### src/rtl/xgriscv_hazard_unit_pkg.sv
// rtl/xgriscv_hazard_unit_pkg.sv - shared defines for the xgriscv hazard unit
package xgriscv_hazard_unit_pkg;

    localparam logic [1:0] FWD_RF = 2'b00;
    localparam logic [1:0] FWD_M  = 2'b01;
    localparam logic [1:0] FWD_W  = 2'b10;

    localparam int MC_LAT_DEFAULT = 4;

    typedef enum logic [1:0] {
        ACT_NORMAL,
        ACT_LOADUSE,
        ACT_REDIRECT,
        ACT_BUSY
    } hz_action_e;

    // The M stage wins over W because it holds the younger result.
    function automatic logic [1:0] fwd_sel(input logic m_hit, input logic w_hit);
        logic [1:0] sel;
        if (m_hit) begin
            sel = FWD_M;
        end else if (w_hit) begin
            sel = FWD_W;
        end else begin
            sel = FWD_RF;
        end
        return sel;
    endfunction

endpackage

### src/rtl/xgriscv_hazard_unit_hz_match.sv
// rtl/xgriscv_hazard_unit_hz_match.sv - writer-vs-source tag comparator
// x0 and bubbles never match, so callers need no extra qualification.
module hz_match
    import xgriscv_hazard_unit_pkg::*;
#(
    parameter int RFIDX_WIDTH = 5
) (
    input  logic                   valid_i,
    input  logic                   regwrite_i,
    input  logic [RFIDX_WIDTH-1:0] rd_i,
    input  logic [RFIDX_WIDTH-1:0] rs_i,
    input  logic                   use_i,
    output logic                   match_o
);

    assign match_o = valid_i & regwrite_i & use_i & (rd_i != '0) & (rd_i == rs_i);

endmodule

### src/rtl/xgriscv_hazard_unit.sv
// rtl/xgriscv_hazard_unit.sv - stall/flush/forward control for the five-stage xgriscv core
// Tracks E/M/W destination tags itself and holds multi-cycle ops in E for MC_LAT cycles.
module xgriscv_hazard_unit
    import xgriscv_hazard_unit_pkg::*;
#(
    parameter int RFIDX_WIDTH = 5,
    parameter int MC_LAT      = MC_LAT_DEFAULT,
    parameter int CNT_W       = 4
) (
    input  logic                   clk,
    input  logic                   reset,
    input  logic [RFIDX_WIDTH-1:0] rs1D,
    input  logic [RFIDX_WIDTH-1:0] rs2D,
    input  logic                   use1D,
    input  logic                   use2D,
    input  logic [RFIDX_WIDTH-1:0] rdD,
    input  logic                   regwriteD,
    input  logic                   loadD,
    input  logic                   mcopD,
    input  logic                   redirectE,
    output logic                   stallF,
    output logic                   stallD,
    output logic                   flushD,
    output logic                   flushE,
    output logic                   stallE,
    output logic                   bubbleM,
    output logic [1:0]             fwdaE,
    output logic [1:0]             fwdbE,
    output logic                   wbbypass1D,
    output logic                   wbbypass2D
);

    logic                   e_valid_q, e_regwrite_q, e_load_q, e_mc_q, e_use1_q, e_use2_q;
    logic                   e_valid_d, e_regwrite_d, e_load_d, e_mc_d, e_use1_d, e_use2_d;
    logic [RFIDX_WIDTH-1:0] e_rd_q, e_rs1_q, e_rs2_q, e_rd_d, e_rs1_d, e_rs2_d;
    logic                   m_valid_q, m_regwrite_q, m_load_q, m_valid_d, m_regwrite_d, m_load_d;
    logic [RFIDX_WIDTH-1:0] m_rd_q, m_rd_d;
    logic                   w_valid_q, w_regwrite_q, w_valid_d, w_regwrite_d;
    logic [RFIDX_WIDTH-1:0] w_rd_q, w_rd_d;
    logic [CNT_W-1:0]       cnt_q, cnt_d;

    logic lu1_hit, lu2_hit, fa_m_hit, fa_w_hit, fb_m_hit, fb_w_hit, bp1_hit, bp2_hit;
    logic load_use, busy, run;
    hz_action_e action;

    hz_match #(.RFIDX_WIDTH(RFIDX_WIDTH)) u_lu1 (
        .valid_i(e_valid_q), .regwrite_i(e_regwrite_q), .rd_i(e_rd_q),
        .rs_i(rs1D), .use_i(use1D), .match_o(lu1_hit));
    hz_match #(.RFIDX_WIDTH(RFIDX_WIDTH)) u_lu2 (
        .valid_i(e_valid_q), .regwrite_i(e_regwrite_q), .rd_i(e_rd_q),
        .rs_i(rs2D), .use_i(use2D), .match_o(lu2_hit));
    hz_match #(.RFIDX_WIDTH(RFIDX_WIDTH)) u_fa_m (
        .valid_i(m_valid_q), .regwrite_i(m_regwrite_q), .rd_i(m_rd_q),
        .rs_i(e_rs1_q), .use_i(e_use1_q), .match_o(fa_m_hit));
    hz_match #(.RFIDX_WIDTH(RFIDX_WIDTH)) u_fa_w (
        .valid_i(w_valid_q), .regwrite_i(w_regwrite_q), .rd_i(w_rd_q),
        .rs_i(e_rs1_q), .use_i(e_use1_q), .match_o(fa_w_hit));
    hz_match #(.RFIDX_WIDTH(RFIDX_WIDTH)) u_fb_m (
        .valid_i(m_valid_q), .regwrite_i(m_regwrite_q), .rd_i(m_rd_q),
        .rs_i(e_rs2_q), .use_i(e_use2_q), .match_o(fb_m_hit));
    hz_match #(.RFIDX_WIDTH(RFIDX_WIDTH)) u_fb_w (
        .valid_i(w_valid_q), .regwrite_i(w_regwrite_q), .rd_i(w_rd_q),
        .rs_i(e_rs2_q), .use_i(e_use2_q), .match_o(fb_w_hit));
    hz_match #(.RFIDX_WIDTH(RFIDX_WIDTH)) u_bp1 (
        .valid_i(w_valid_q), .regwrite_i(w_regwrite_q), .rd_i(w_rd_q),
        .rs_i(rs1D), .use_i(use1D), .match_o(bp1_hit));
    hz_match #(.RFIDX_WIDTH(RFIDX_WIDTH)) u_bp2 (
        .valid_i(w_valid_q), .regwrite_i(w_regwrite_q), .rd_i(w_rd_q),
        .rs_i(rs2D), .use_i(use2D), .match_o(bp2_hit));

    assign load_use = e_load_q & (lu1_hit | lu2_hit);
    assign busy     = e_mc_q & (cnt_q != '0);
    assign run      = ~reset;

    always_comb begin
        if (busy) begin
            action = ACT_BUSY;
        end else if (redirectE) begin
            action = ACT_REDIRECT;
        end else if (load_use) begin
            action = ACT_LOADUSE;
        end else begin
            action = ACT_NORMAL;
        end
    end

    assign stallF     = run & ((action == ACT_BUSY) | (action == ACT_LOADUSE));
    assign stallD     = stallF;
    assign stallE     = run & (action == ACT_BUSY);
    assign bubbleM    = stallE;
    assign flushD     = run & (action == ACT_REDIRECT);
    assign flushE     = run & ((action == ACT_REDIRECT) | (action == ACT_LOADUSE));
    // A load in M has no data yet; it is picked up from W one cycle later.
    assign fwdaE      = run ? fwd_sel(fa_m_hit & ~m_load_q, fa_w_hit) : FWD_RF;
    assign fwdbE      = run ? fwd_sel(fb_m_hit & ~m_load_q, fb_w_hit) : FWD_RF;
    assign wbbypass1D = run & bp1_hit;
    assign wbbypass2D = run & bp2_hit;

    always_comb begin
        e_valid_d    = 1'b1;
        e_rd_d       = rdD;
        e_regwrite_d = regwriteD;
        e_load_d     = loadD;
        e_mc_d       = mcopD;
        e_rs1_d      = rs1D;
        e_rs2_d      = rs2D;
        e_use1_d     = use1D;
        e_use2_d     = use2D;
        m_valid_d    = e_valid_q;
        m_rd_d       = e_rd_q;
        m_regwrite_d = e_regwrite_q;
        m_load_d     = e_load_q;
        w_valid_d    = m_valid_q;
        w_rd_d       = m_rd_q;
        w_regwrite_d = m_regwrite_q;
        cnt_d        = cnt_q;

        unique case (action)
            ACT_BUSY: begin
                e_valid_d    = e_valid_q;
                e_rd_d       = e_rd_q;
                e_regwrite_d = e_regwrite_q;
                e_load_d     = e_load_q;
                e_mc_d       = e_mc_q;
                e_rs1_d      = e_rs1_q;
                e_rs2_d      = e_rs2_q;
                e_use1_d     = e_use1_q;
                e_use2_d     = e_use2_q;
                m_valid_d    = 1'b0;
                m_rd_d       = '0;
                m_regwrite_d = 1'b0;
                m_load_d     = 1'b0;
                cnt_d        = cnt_q - CNT_W'(1);
            end
            ACT_REDIRECT, ACT_LOADUSE: begin
                e_valid_d    = 1'b0;
                e_rd_d       = '0;
                e_regwrite_d = 1'b0;
                e_load_d     = 1'b0;
                e_mc_d       = 1'b0;
                e_rs1_d      = '0;
                e_rs2_d      = '0;
                e_use1_d     = 1'b0;
                e_use2_d     = 1'b0;
            end
            default: begin
                if (mcopD) begin
                    cnt_d = CNT_W'(MC_LAT - 1);
                end
            end
        endcase
    end

    always_ff @(posedge clk or posedge reset) begin
        if (reset) begin
            e_valid_q    <= 1'b0;
            e_rd_q       <= '0;
            e_regwrite_q <= 1'b0;
            e_load_q     <= 1'b0;
            e_mc_q       <= 1'b0;
            e_rs1_q      <= '0;
            e_rs2_q      <= '0;
            e_use1_q     <= 1'b0;
            e_use2_q     <= 1'b0;
            m_valid_q    <= 1'b0;
            m_rd_q       <= '0;
            m_regwrite_q <= 1'b0;
            m_load_q     <= 1'b0;
            w_valid_q    <= 1'b0;
            w_rd_q       <= '0;
            w_regwrite_q <= 1'b0;
            cnt_q        <= '0;
        end else begin
            e_valid_q    <= e_valid_d;
            e_rd_q       <= e_rd_d;
            e_regwrite_q <= e_regwrite_d;
            e_load_q     <= e_load_d;
            e_mc_q       <= e_mc_d;
            e_rs1_q      <= e_rs1_d;
            e_rs2_q      <= e_rs2_d;
            e_use1_q     <= e_use1_d;
            e_use2_q     <= e_use2_d;
            m_valid_q    <= m_valid_d;
            m_rd_q       <= m_rd_d;
            m_regwrite_q <= m_regwrite_d;
            m_load_q     <= m_load_d;
            w_valid_q    <= w_valid_d;
            w_rd_q       <= w_rd_d;
            w_regwrite_q <= w_regwrite_d;
            cnt_q        <= cnt_d;
        end
    end

endmodule

### config.mk
export PLATFORM = asap7
export DESIGN_NAME = xgriscv_hazard_unit
export DESIGN_NICKNAME = d
export VERILOG_FILES = /design/src/rtl/xgriscv_hazard_unit_pkg.sv /design/src/rtl/xgriscv_hazard_unit_hz_match.sv /design/src/rtl/xgriscv_hazard_unit.sv
export SDC_FILE = /design/constraint.sdc
export NUM_CORES = 1
export LEC_CHECK = 0
export ABC_AREA = 1
export BUFFER_PORTS_ARGS = -buffer_cell BUFx2_ASAP7_75t_R
export CORE_MARGIN = 1
export CORE_UTILIZATION = 39
export CORNER = TC
export CTS_CLUSTER_DIAMETER = 8
export CTS_CLUSTER_SIZE = 14
export DETAILED_ROUTE_END_ITERATION = 8
export PLACE_DENSITY_LB_ADDON = 0.2
export SETUP_SLACK_MARGIN = 30.0
export SLEW_MARGIN = 20
export SYNTH_ARGS = -nofsm -noshare
export SYNTH_HDL_FRONTEND = slang
export SYNTH_SLANG_ARGS = --single-unit
### constraint.sdc
# times in ps, capacitances in fF
create_clock -name clk -period 470 [get_ports clk]
set_input_delay 94 -clock clk [delete_from_list [all_inputs] [get_ports clk]]
set_output_delay 94 -clock clk [all_outputs]
set_load 2 [all_outputs]
==> results of run 1 <==
layer usage:
metal  vias up  share of wire  GRT usage
M7           -              0          0
M6           0              0          0
M2        1353           0.43     0.1567
M4          24          0.059    0.02071
M5           0          0.036    0.01936
M1         956              -          -
M3          85           0.47     0.1250
layout by cell type, fill, tap and decap left out, types with 2 or more instances in the layout:
cell type	netlist	routed
INVx1	42	42
BUFx2	4	39
DFFASRHQNx1	40	40
AO21x1	3	3
TIEHIx1	1	40
AND2x2	6	6
NAND2x2	2	2
AND4x1	2	2
AND3x1	5	5
XOR2x2	14	14
AOI21x1	7	7
INVx2	3	3
AND5x1	2	2
BUFx3	1	6
XNOR2x2	24	24
OR5x1	2	2
NOR2x1	25	25
NAND2x1	22	22
OR2x2	14	14
OR4x1	2	2
OR3x1	9	9
OAI21x1	25	25
AO22x1	2	2
NOR3x1	5	5
final cells by class:
type,instances,area share
clock buffers,6,0.01258
flip-flops and latches,40,0.3355
tie cells,40,0.03871
well taps,72,0.04645
repair buffers,41,0.06968
inverters,45,0.04452
multi-input cells,176,0.4490
clock inverters,2,0.003548
registers in the layout (all words and copies together) (netlist names):
signal / flops
e_mc_q: 1
e_rd_q: 5
w_regwrite_q: 1
w_rd_q: 5
e_use2_q: 1
m_regwrite_q: 1
cnt_q: 4
m_load_q: 1
e_load_q: 1
m_valid_q: 1
e_valid_q: 1
w_valid_q: 1
e_rs1_q: 5
m_rd_q: 5
e_rs2_q: 5
e_regwrite_q: 1
e_use1_q: 1
repair_timing:
item,4_1_cts,5_1_grt
setup endpoints to repair,2,2
resized for setup,1,2
setup buffers,0,2
power groups by stage:
stage | registers (mW) | logic, mW | clock network [mW]
final | 0.227 | 0.334 | 0.0566
after global routing | 0.233 | 0.349 | 0.0607
after CTS | 0.229 | 0.330 | 0.0575
after detailed placement | 0.233 | 0.328 | 0
after global placement | 0.232 | 0.327 | 0
after floorplan | 0.212 | 0.324 | 0
worst min path at each step:
| stage | startpoint | endpoint | cells past startpoint |
|---|---|---|---|
| floorplan | m_regwrite_q$_DFF_PP0_ | w_regwrite_q$_DFF_PP0_ | 1 |
| global placement | m_regwrite_q$_DFF_PP0_ | w_regwrite_q$_DFF_PP0_ | 1 |
| finish | regwriteD | e_regwrite_q$_DFFE_PP0N_ | 3 |
| global route | rdD[4] | e_rd_q[4]$_DFFE_PP0N_ | 3 |
| CTS | rdD[3] | e_rd_q[3]$_DFFE_PP0N_ | 3 |
| detailed placement | m_regwrite_q$_DFF_PP0_ | w_regwrite_q$_DFF_PP0_ | 1 |
worst reg2reg max path: cells and delay by family (launching register included):
family | cells | stage delay (ps)
flops | 1 | 91
simple gates | 4 | 88
buf+inv | 1 | 46
xor+xnor | 1 | 45
compound gates | 2 | 43
kinds of logic (layout without fill, tap and decap cells):
logic type / Yosys count / count (layout) / synth area share
xor+xnor: 38 / 38 / 0.1573
buf+inv: 56 / 94 / 0.08355
simple gates: 99 / 99 / 0.2492
flops: 40 / 40 / 0.3914
compound gates: 39 / 39 / 0.1174
other cells: 1 / 40 / 0.001129
metrics by stage:
stage               std cells  utilization  total power [mW]  setup WS [ps]  instance area [µm²]
floorplan                 312            -            0.5358          48.17                40.44
global placement          412       0.4580            0.5584          96.17                44.24
detailed placement        412       0.4580            0.5609          93.12                44.24
CTS                       420       0.4659            0.6161          32.61                44.99
global route              422       0.4680            0.6430          37.38                45.20
finish                    422       0.4680            0.6175          50.79                45.20
==> flow_summary.json, run 1 <==
{
  "outcome": "complete, no violations",
  "fin_crit_ps": 419.2,
  "wl_m2_um": 309,
  "clock-sinks": 40,
  "netlist.area_leader.share": 0.3914,
  "ys_top_cells_by_count": "INVx1 (42), DFFASRHQNx1 (40), NOR2x1 (25), OAI21x1 (25), XNOR2x2 (24)",
  "hold_viol": 0,
  "synth_ff_type": "DFFASRHQNx1",
  "vias": 2418,
  "wl_um": 723,
  "cpPeakStageDelay_ps": 74,
  "grt_setup_unrepaired": "false",
  "yosysMostFrequentCell": "INVx1",
  "timing.rr.end": "e_rs1_q[3]$_DFFE_PP0N_",
  "pwr-share-seq": 0.368,
  "max_freq_mhz": 2385,
  "switching_share": 0.4289,
  "ys.warnings.count": 1,
  "clock_path_buffers": 2,
  "multi_input_area_um2": 20.30,
  "setup-tns-final_ps": 0,
  "skew_ps": 5.079,
  "crit_type": "flop to output pin",
  "worst_pin_slew_ps": 73.15,
  "required_ps": 376,
  "drtIter0Drc": 26,
  "startpoint": "cnt_q[1]$_DFFE_PP0P_",
  "start_util": 0.4011,
  "setup_viol": 0,
  "m3WireLength_um": 343,
  "ctsHoldBuffers": 0,
  "ff2ff_path_depth": 8,
  "synth_seq_cells": 40,
  "die_w_um": 11.97,
  "num_io_pins": 35,
  "p_per_area_nw_per_um2": 13660,
  "ff2ff_setup_slack_ps": 136,
  "cp-start-kind": "flop",
  "rows": 36,
  "clkSlewWorstSetupHoldPaths_ps": 39,
  "final-seq-area_um2": 15.16,
  "h-tree-depth": 2,
  "n_fill_cell": 527,
  "die_h_um": 11.97,
  "ys_seq_area_frac": 0.3914,
  "slew_viol_final": 0,
  "vdd_drop_max_v": 0.003123,
  "cp-end-kind": "output pin",
  "syn_area_um2": 38.74,
  "leakage_nw": 28.32,
  "nets": 372,
  "grt_overflow_total": 0,
  "drc": 0,
  "cp_top_family": "buffers and inverters",
  "dieArea_um2": 143.2,
  "grt_usage": 0.06545,
  "place_congestion": 0.5516,
  "syn_avg_cell_area_um2": 0.1419,
  "drive_above_1_share": 0.3286,
  "dp_hpwl_um": 587.6,
  "r2r-start": "e_rd_q[3]$_DFFE_PP0N_",
  "grt_pass1_vias": 2275,
  "drv_cap": 0,
  "post-synth-top-area-cell": "DFFASRHQNx1",
  "post_drt_wl_per_cell_um": 1.713,
  "clock-root-buffer": "BUFx2",
  "postRouteAntennaNets": 0,
  "synth_async_sr_flop_share": 1.000,
  "critical_path.endpoint": "stallF",
  "clock_latency_ps": 55,
  "crit_fanout": 20,
  "fin_crit_sh": 0.8919,
  "grt_pass1_wl_um": 1141,
  "crit_path_cell_trace": "INVx1 > OR3x1 > INVx2 > AOI21x1 > BUFx6f > AND2x2 > AO21x1 > BUFx2",
  "cts_tree": "built",
  "switchingPower_mw": 0.2649,
  "area.growth.synth_to_final_pct": 16.67,
  "internal-power_mw": 0.3526,
  "p_comb_frac": 0.541,
  "ys_types": 31,
  "dr_wl_m4_um": 43,
  "viasPerCell": 5.730,
  "first_pass_iters": 2,
  "portBuffers": 34,
  "grt_max_degree": 21,
  "cts_buffers": 5,
  "antenna_cells": 0,
  "synthTopCellsByArea": "DFFASRHQNx1 (39%), XNOR2x2 (9.9%), OAI21x1 (7.5%)",
  "critPathArrivalTime_ps": 325,
  "holdCritPathClass": "input port to flop",
  "syn_inst": 273,
  "p_clk_frac": 0.092,
  "critPathBufInv": 4,
  "timing.critical_path.depth": 8,
  "cp_slowest_cell": "DFFASRHQNx1",
  "slew_headroom": 0.7714,
  "whs_ps": 48.13,
  "core_um2": 96.58
}
Note: power is estimated with default switching activity, not from simulation.
==> run 2: changes to the inputs <==
ABC_AREA = default   (was 1)
PLACE_DENSITY_LB_ADDON = 0.05   (was 0.2)
clock period = 428 ps   (was 470 ps; I/O delays follow)
==> flow_summary.json, run 2 <==
{
  "fin_crit_sh": 0.9258,
  "crit_path_cell_trace": "XOR2x2 > AND4x1 > AND4x1 > OA21x2 > OA211x2 > BUFx3",
  "vdd_drop_max_v": 0.002614,
  "grt_setup_unrepaired": "true",
  "leakage_nw": 26.58,
  "cp_top_family": "flip-flops",
  "crit_fanout": 5,
  "core_um2": 86.75,
  "final-seq-area_um2": 15.16,
  "cts_tree": "built",
  "place_congestion": 0.5478,
  "syn_inst": 226,
  "critPathArrivalTime_ps": 311,
  "clock-root-buffer": "BUFx2",
  "drv_cap": 0,
  "netlist.area_leader.share": 0.4303,
  "postRouteAntennaNets": 0,
  "outcome": "complete, no violations",
  "clock-sinks": 40,
  "pwr-share-seq": 0.385,
  "synth_async_sr_flop_share": 1.000,
  "clock_latency_ps": 54,
  "die_h_um": 11.51,
  "internal-power_mw": 0.3700,
  "ys_seq_area_frac": 0.4303,
  "cp_common_cell": "AND4x1",
  "grt_max_degree": 28,
  "p_clk_frac": 0.098,
  "n_fill_cell": 483,
  "max_freq_mhz": 2524,
  "cp-start-kind": "flop",
  "stdcell_count": 379,
  "start_util": 0.4062,
  "clkSlewWorstSetupHoldPaths_ps": 37,
  "synth_seq_cells": 40,
  "final_cell_mix": "DFFASRHQNx1 (40), TIEHIx1 (40), BUFx2 (37)",
  "grt_pass1_wl_um": 1132,
  "antenna_cells": 0,
  "dp_hpwl_um": 542.9,
  "syn_area_um2": 35.24,
  "skew_ps": 6.514,
  "required_ps": 342,
  "dp_cells": 361,
  "hold_viol": 0,
  "portBuffers": 34,
  "synth_ff_type": "DFFASRHQNx1",
  "synthTopCellsByArea": "DFFASRHQNx1 (43%), XOR2x2 (13%), OAI22x1 (8.3%)",
  "wl_um": 721,
  "nets": 333,
  "ys_types": 22,
  "cpPeakStageDelay_ps": 84,
  "p_comb_frac": 0.517,
  "h-tree-depth": 2,
  "worst_pin_slew_ps": 111.0,
  "dieArea_um2": 132.4,
  "cts_buffers": 5,
  "power_mw": 0.6034,
  "multi_input_area_um2": 17.12,
  "drtIter0Drc": 61,
  "grt_usage": 0.06771,
  "cp-end-kind": "output pin",
  "slew_viol_final": 0,
  "ys_top_cells_by_count": "DFFASRHQNx1 (40), INVx1 (32), XOR2x2 (29), OR3x1 (21), OAI22x1 (20)",
  "syn_avg_cell_area_um2": 0.1559,
  "ys.warnings.count": 1,
  "post_drt_wl_per_cell_um": 1.902,
  "yosysMostFrequentCell": "DFFASRHQNx1",
  "viasPerCell": 6.148,
  "drive_above_1_share": 0.3505,
  "cp_slowest_cell": "DFFASRHQNx1",
  "die_w_um": 11.51,
  "clock_path_buffers": 2,
  "grt_overflow_total": 0,
  "p_per_area_nw_per_um2": 14320,
  "place_area_um2": 40.50,
  "switchingPower_mw": 0.2333,
  "area.growth.synth_to_final_pct": 19.53,
  "slew_headroom": 0.6531,
  "post-route-util": 0.4855,
  "grt_pass1_vias": 2203,
  "num_io_pins": 35,
  "crit_type": "flop to output pin",
  "rows": 34,
  "first_pass_iters": 2,
  "postLayoutCellArea_um2": 42.12,
  "setup_viol": 0,
  "holdCritPathClass": "flop to flop",
  "fin_crit_ps": 396.3,
  "setup-tns-final_ps": 0,
  "drc": 0,
  "critPathBufInv": 1,
  "switching_share": 0.3867,
  "post-synth-top-area-cell": "DFFASRHQNx1",
  "vias": 2330
}
-- run 2: changes by cell type in the layout (fill, tap and decap cells not counted), moves of 14 or more --
cell	before	now
OR2x2	14	0
NAND2x1	22	4
BUFx3	6	21
OAI22x1	0	20
XOR2x2	14	29
OAI21x1	25	4
-- run 2: worst paths after layout --
path	from	to	cells after the start	slack (ps)
worst min register to register	m_regwrite_q$_DFF_PP0_	w_regwrite_q$_DFF_PP0_	1	50
worst min-delay path	m_regwrite_q$_DFF_PP0_	w_regwrite_q$_DFF_PP0_	1	50
worst max register to register	e_rd_q[4]$_DFFE_PP0N_	cnt_q[2]$_DFFE_PP0P_	7	86
worst max-delay path	e_rd_q[4]$_DFFE_PP0N_	flushE	6	32
min in group asynchronous	reset	cnt_q[3]$_DFFE_PP0P_	3	75
max in group asynchronous	reset	m_rd_q[1]$_DFF_PP0_	3	305
-- run 2: stage by stage --
step / hold WS, ps / setup slack (ps)
after floorplan: 50.02 / 50.21
after global placement: 54.92 / 65.08
after detailed placement: 54.68 / 64.82
after CTS: 51.31 / 24.04
after global routing: 52.62 / 18.23
final: 49.56 / 31.75
-- run 2: area by class of cell --
class | count | share of cell area
flip-flops and latches | 40 | 0.3600
inverters | 32 | 0.03323
clock buffers | 8 | 0.01627
multi-input cells | 140 | 0.4064
tie cells | 40 | 0.04154
repair buffers | 51 | 0.09553
well taps | 68 | 0.04708
-- run 2: cells by family (layout without fill, tap and decap cells) --
kind of cell / after synthesis / after routing / share of synthesized area
AO/OA/AOI/OAI: 36 / 36 / 0.1336
XOR/XNOR: 41 / 41 / 0.1866
buffers and inverters: 45 / 91 / 0.08275
flip-flops: 40 / 40 / 0.4303
other: 1 / 40 / 0.001241
AND/OR/NAND/NOR: 63 / 63 / 0.1655
-- run 2: worst reg2reg max path, stage delays in order (launching register included) --
cell and delay, ps:
DFFASRHQNx1 84, XOR2x2 43, AND4x1 28, AND4x1 30, OA21x2 26, BUFx3 18, BUFx3 52, OA21x2 44
-- run 2: timing repair --
item	4_1_cts	5_1_grt
setup endpoints to repair	4	4
resized for setup	3	1
cloned	0	0
setup buffers	6	4
hold buffers	0	0
pin swaps	3	5
hold endpoints to repair	0	0
-- run 2: layer usage --
layer / routed length [µm] / up-vias / GRT usage
M1: - / 882 / -
M2: 312 / 1333 / 0.1609
M3: 349 / 87 / 0.1344
M4: 35 / 28 / 0.01704
M5: 23 / 0 / 0.01886
M6: 0 / 0 / 0
M7: 0 / - / 0
-- run 2: power by group through the flow --
stage          registers (mW)  logic (mW)  clock network, mW
2_1_floorplan           0.227       0.265                  0
3_3_place_gp            0.242       0.290                  0
3_5_place_dp            0.242       0.291                  0
4_1_cts                 0.233       0.308             0.0604
5_1_grt                 0.237       0.326             0.0631
6_report                0.232       0.312             0.0593
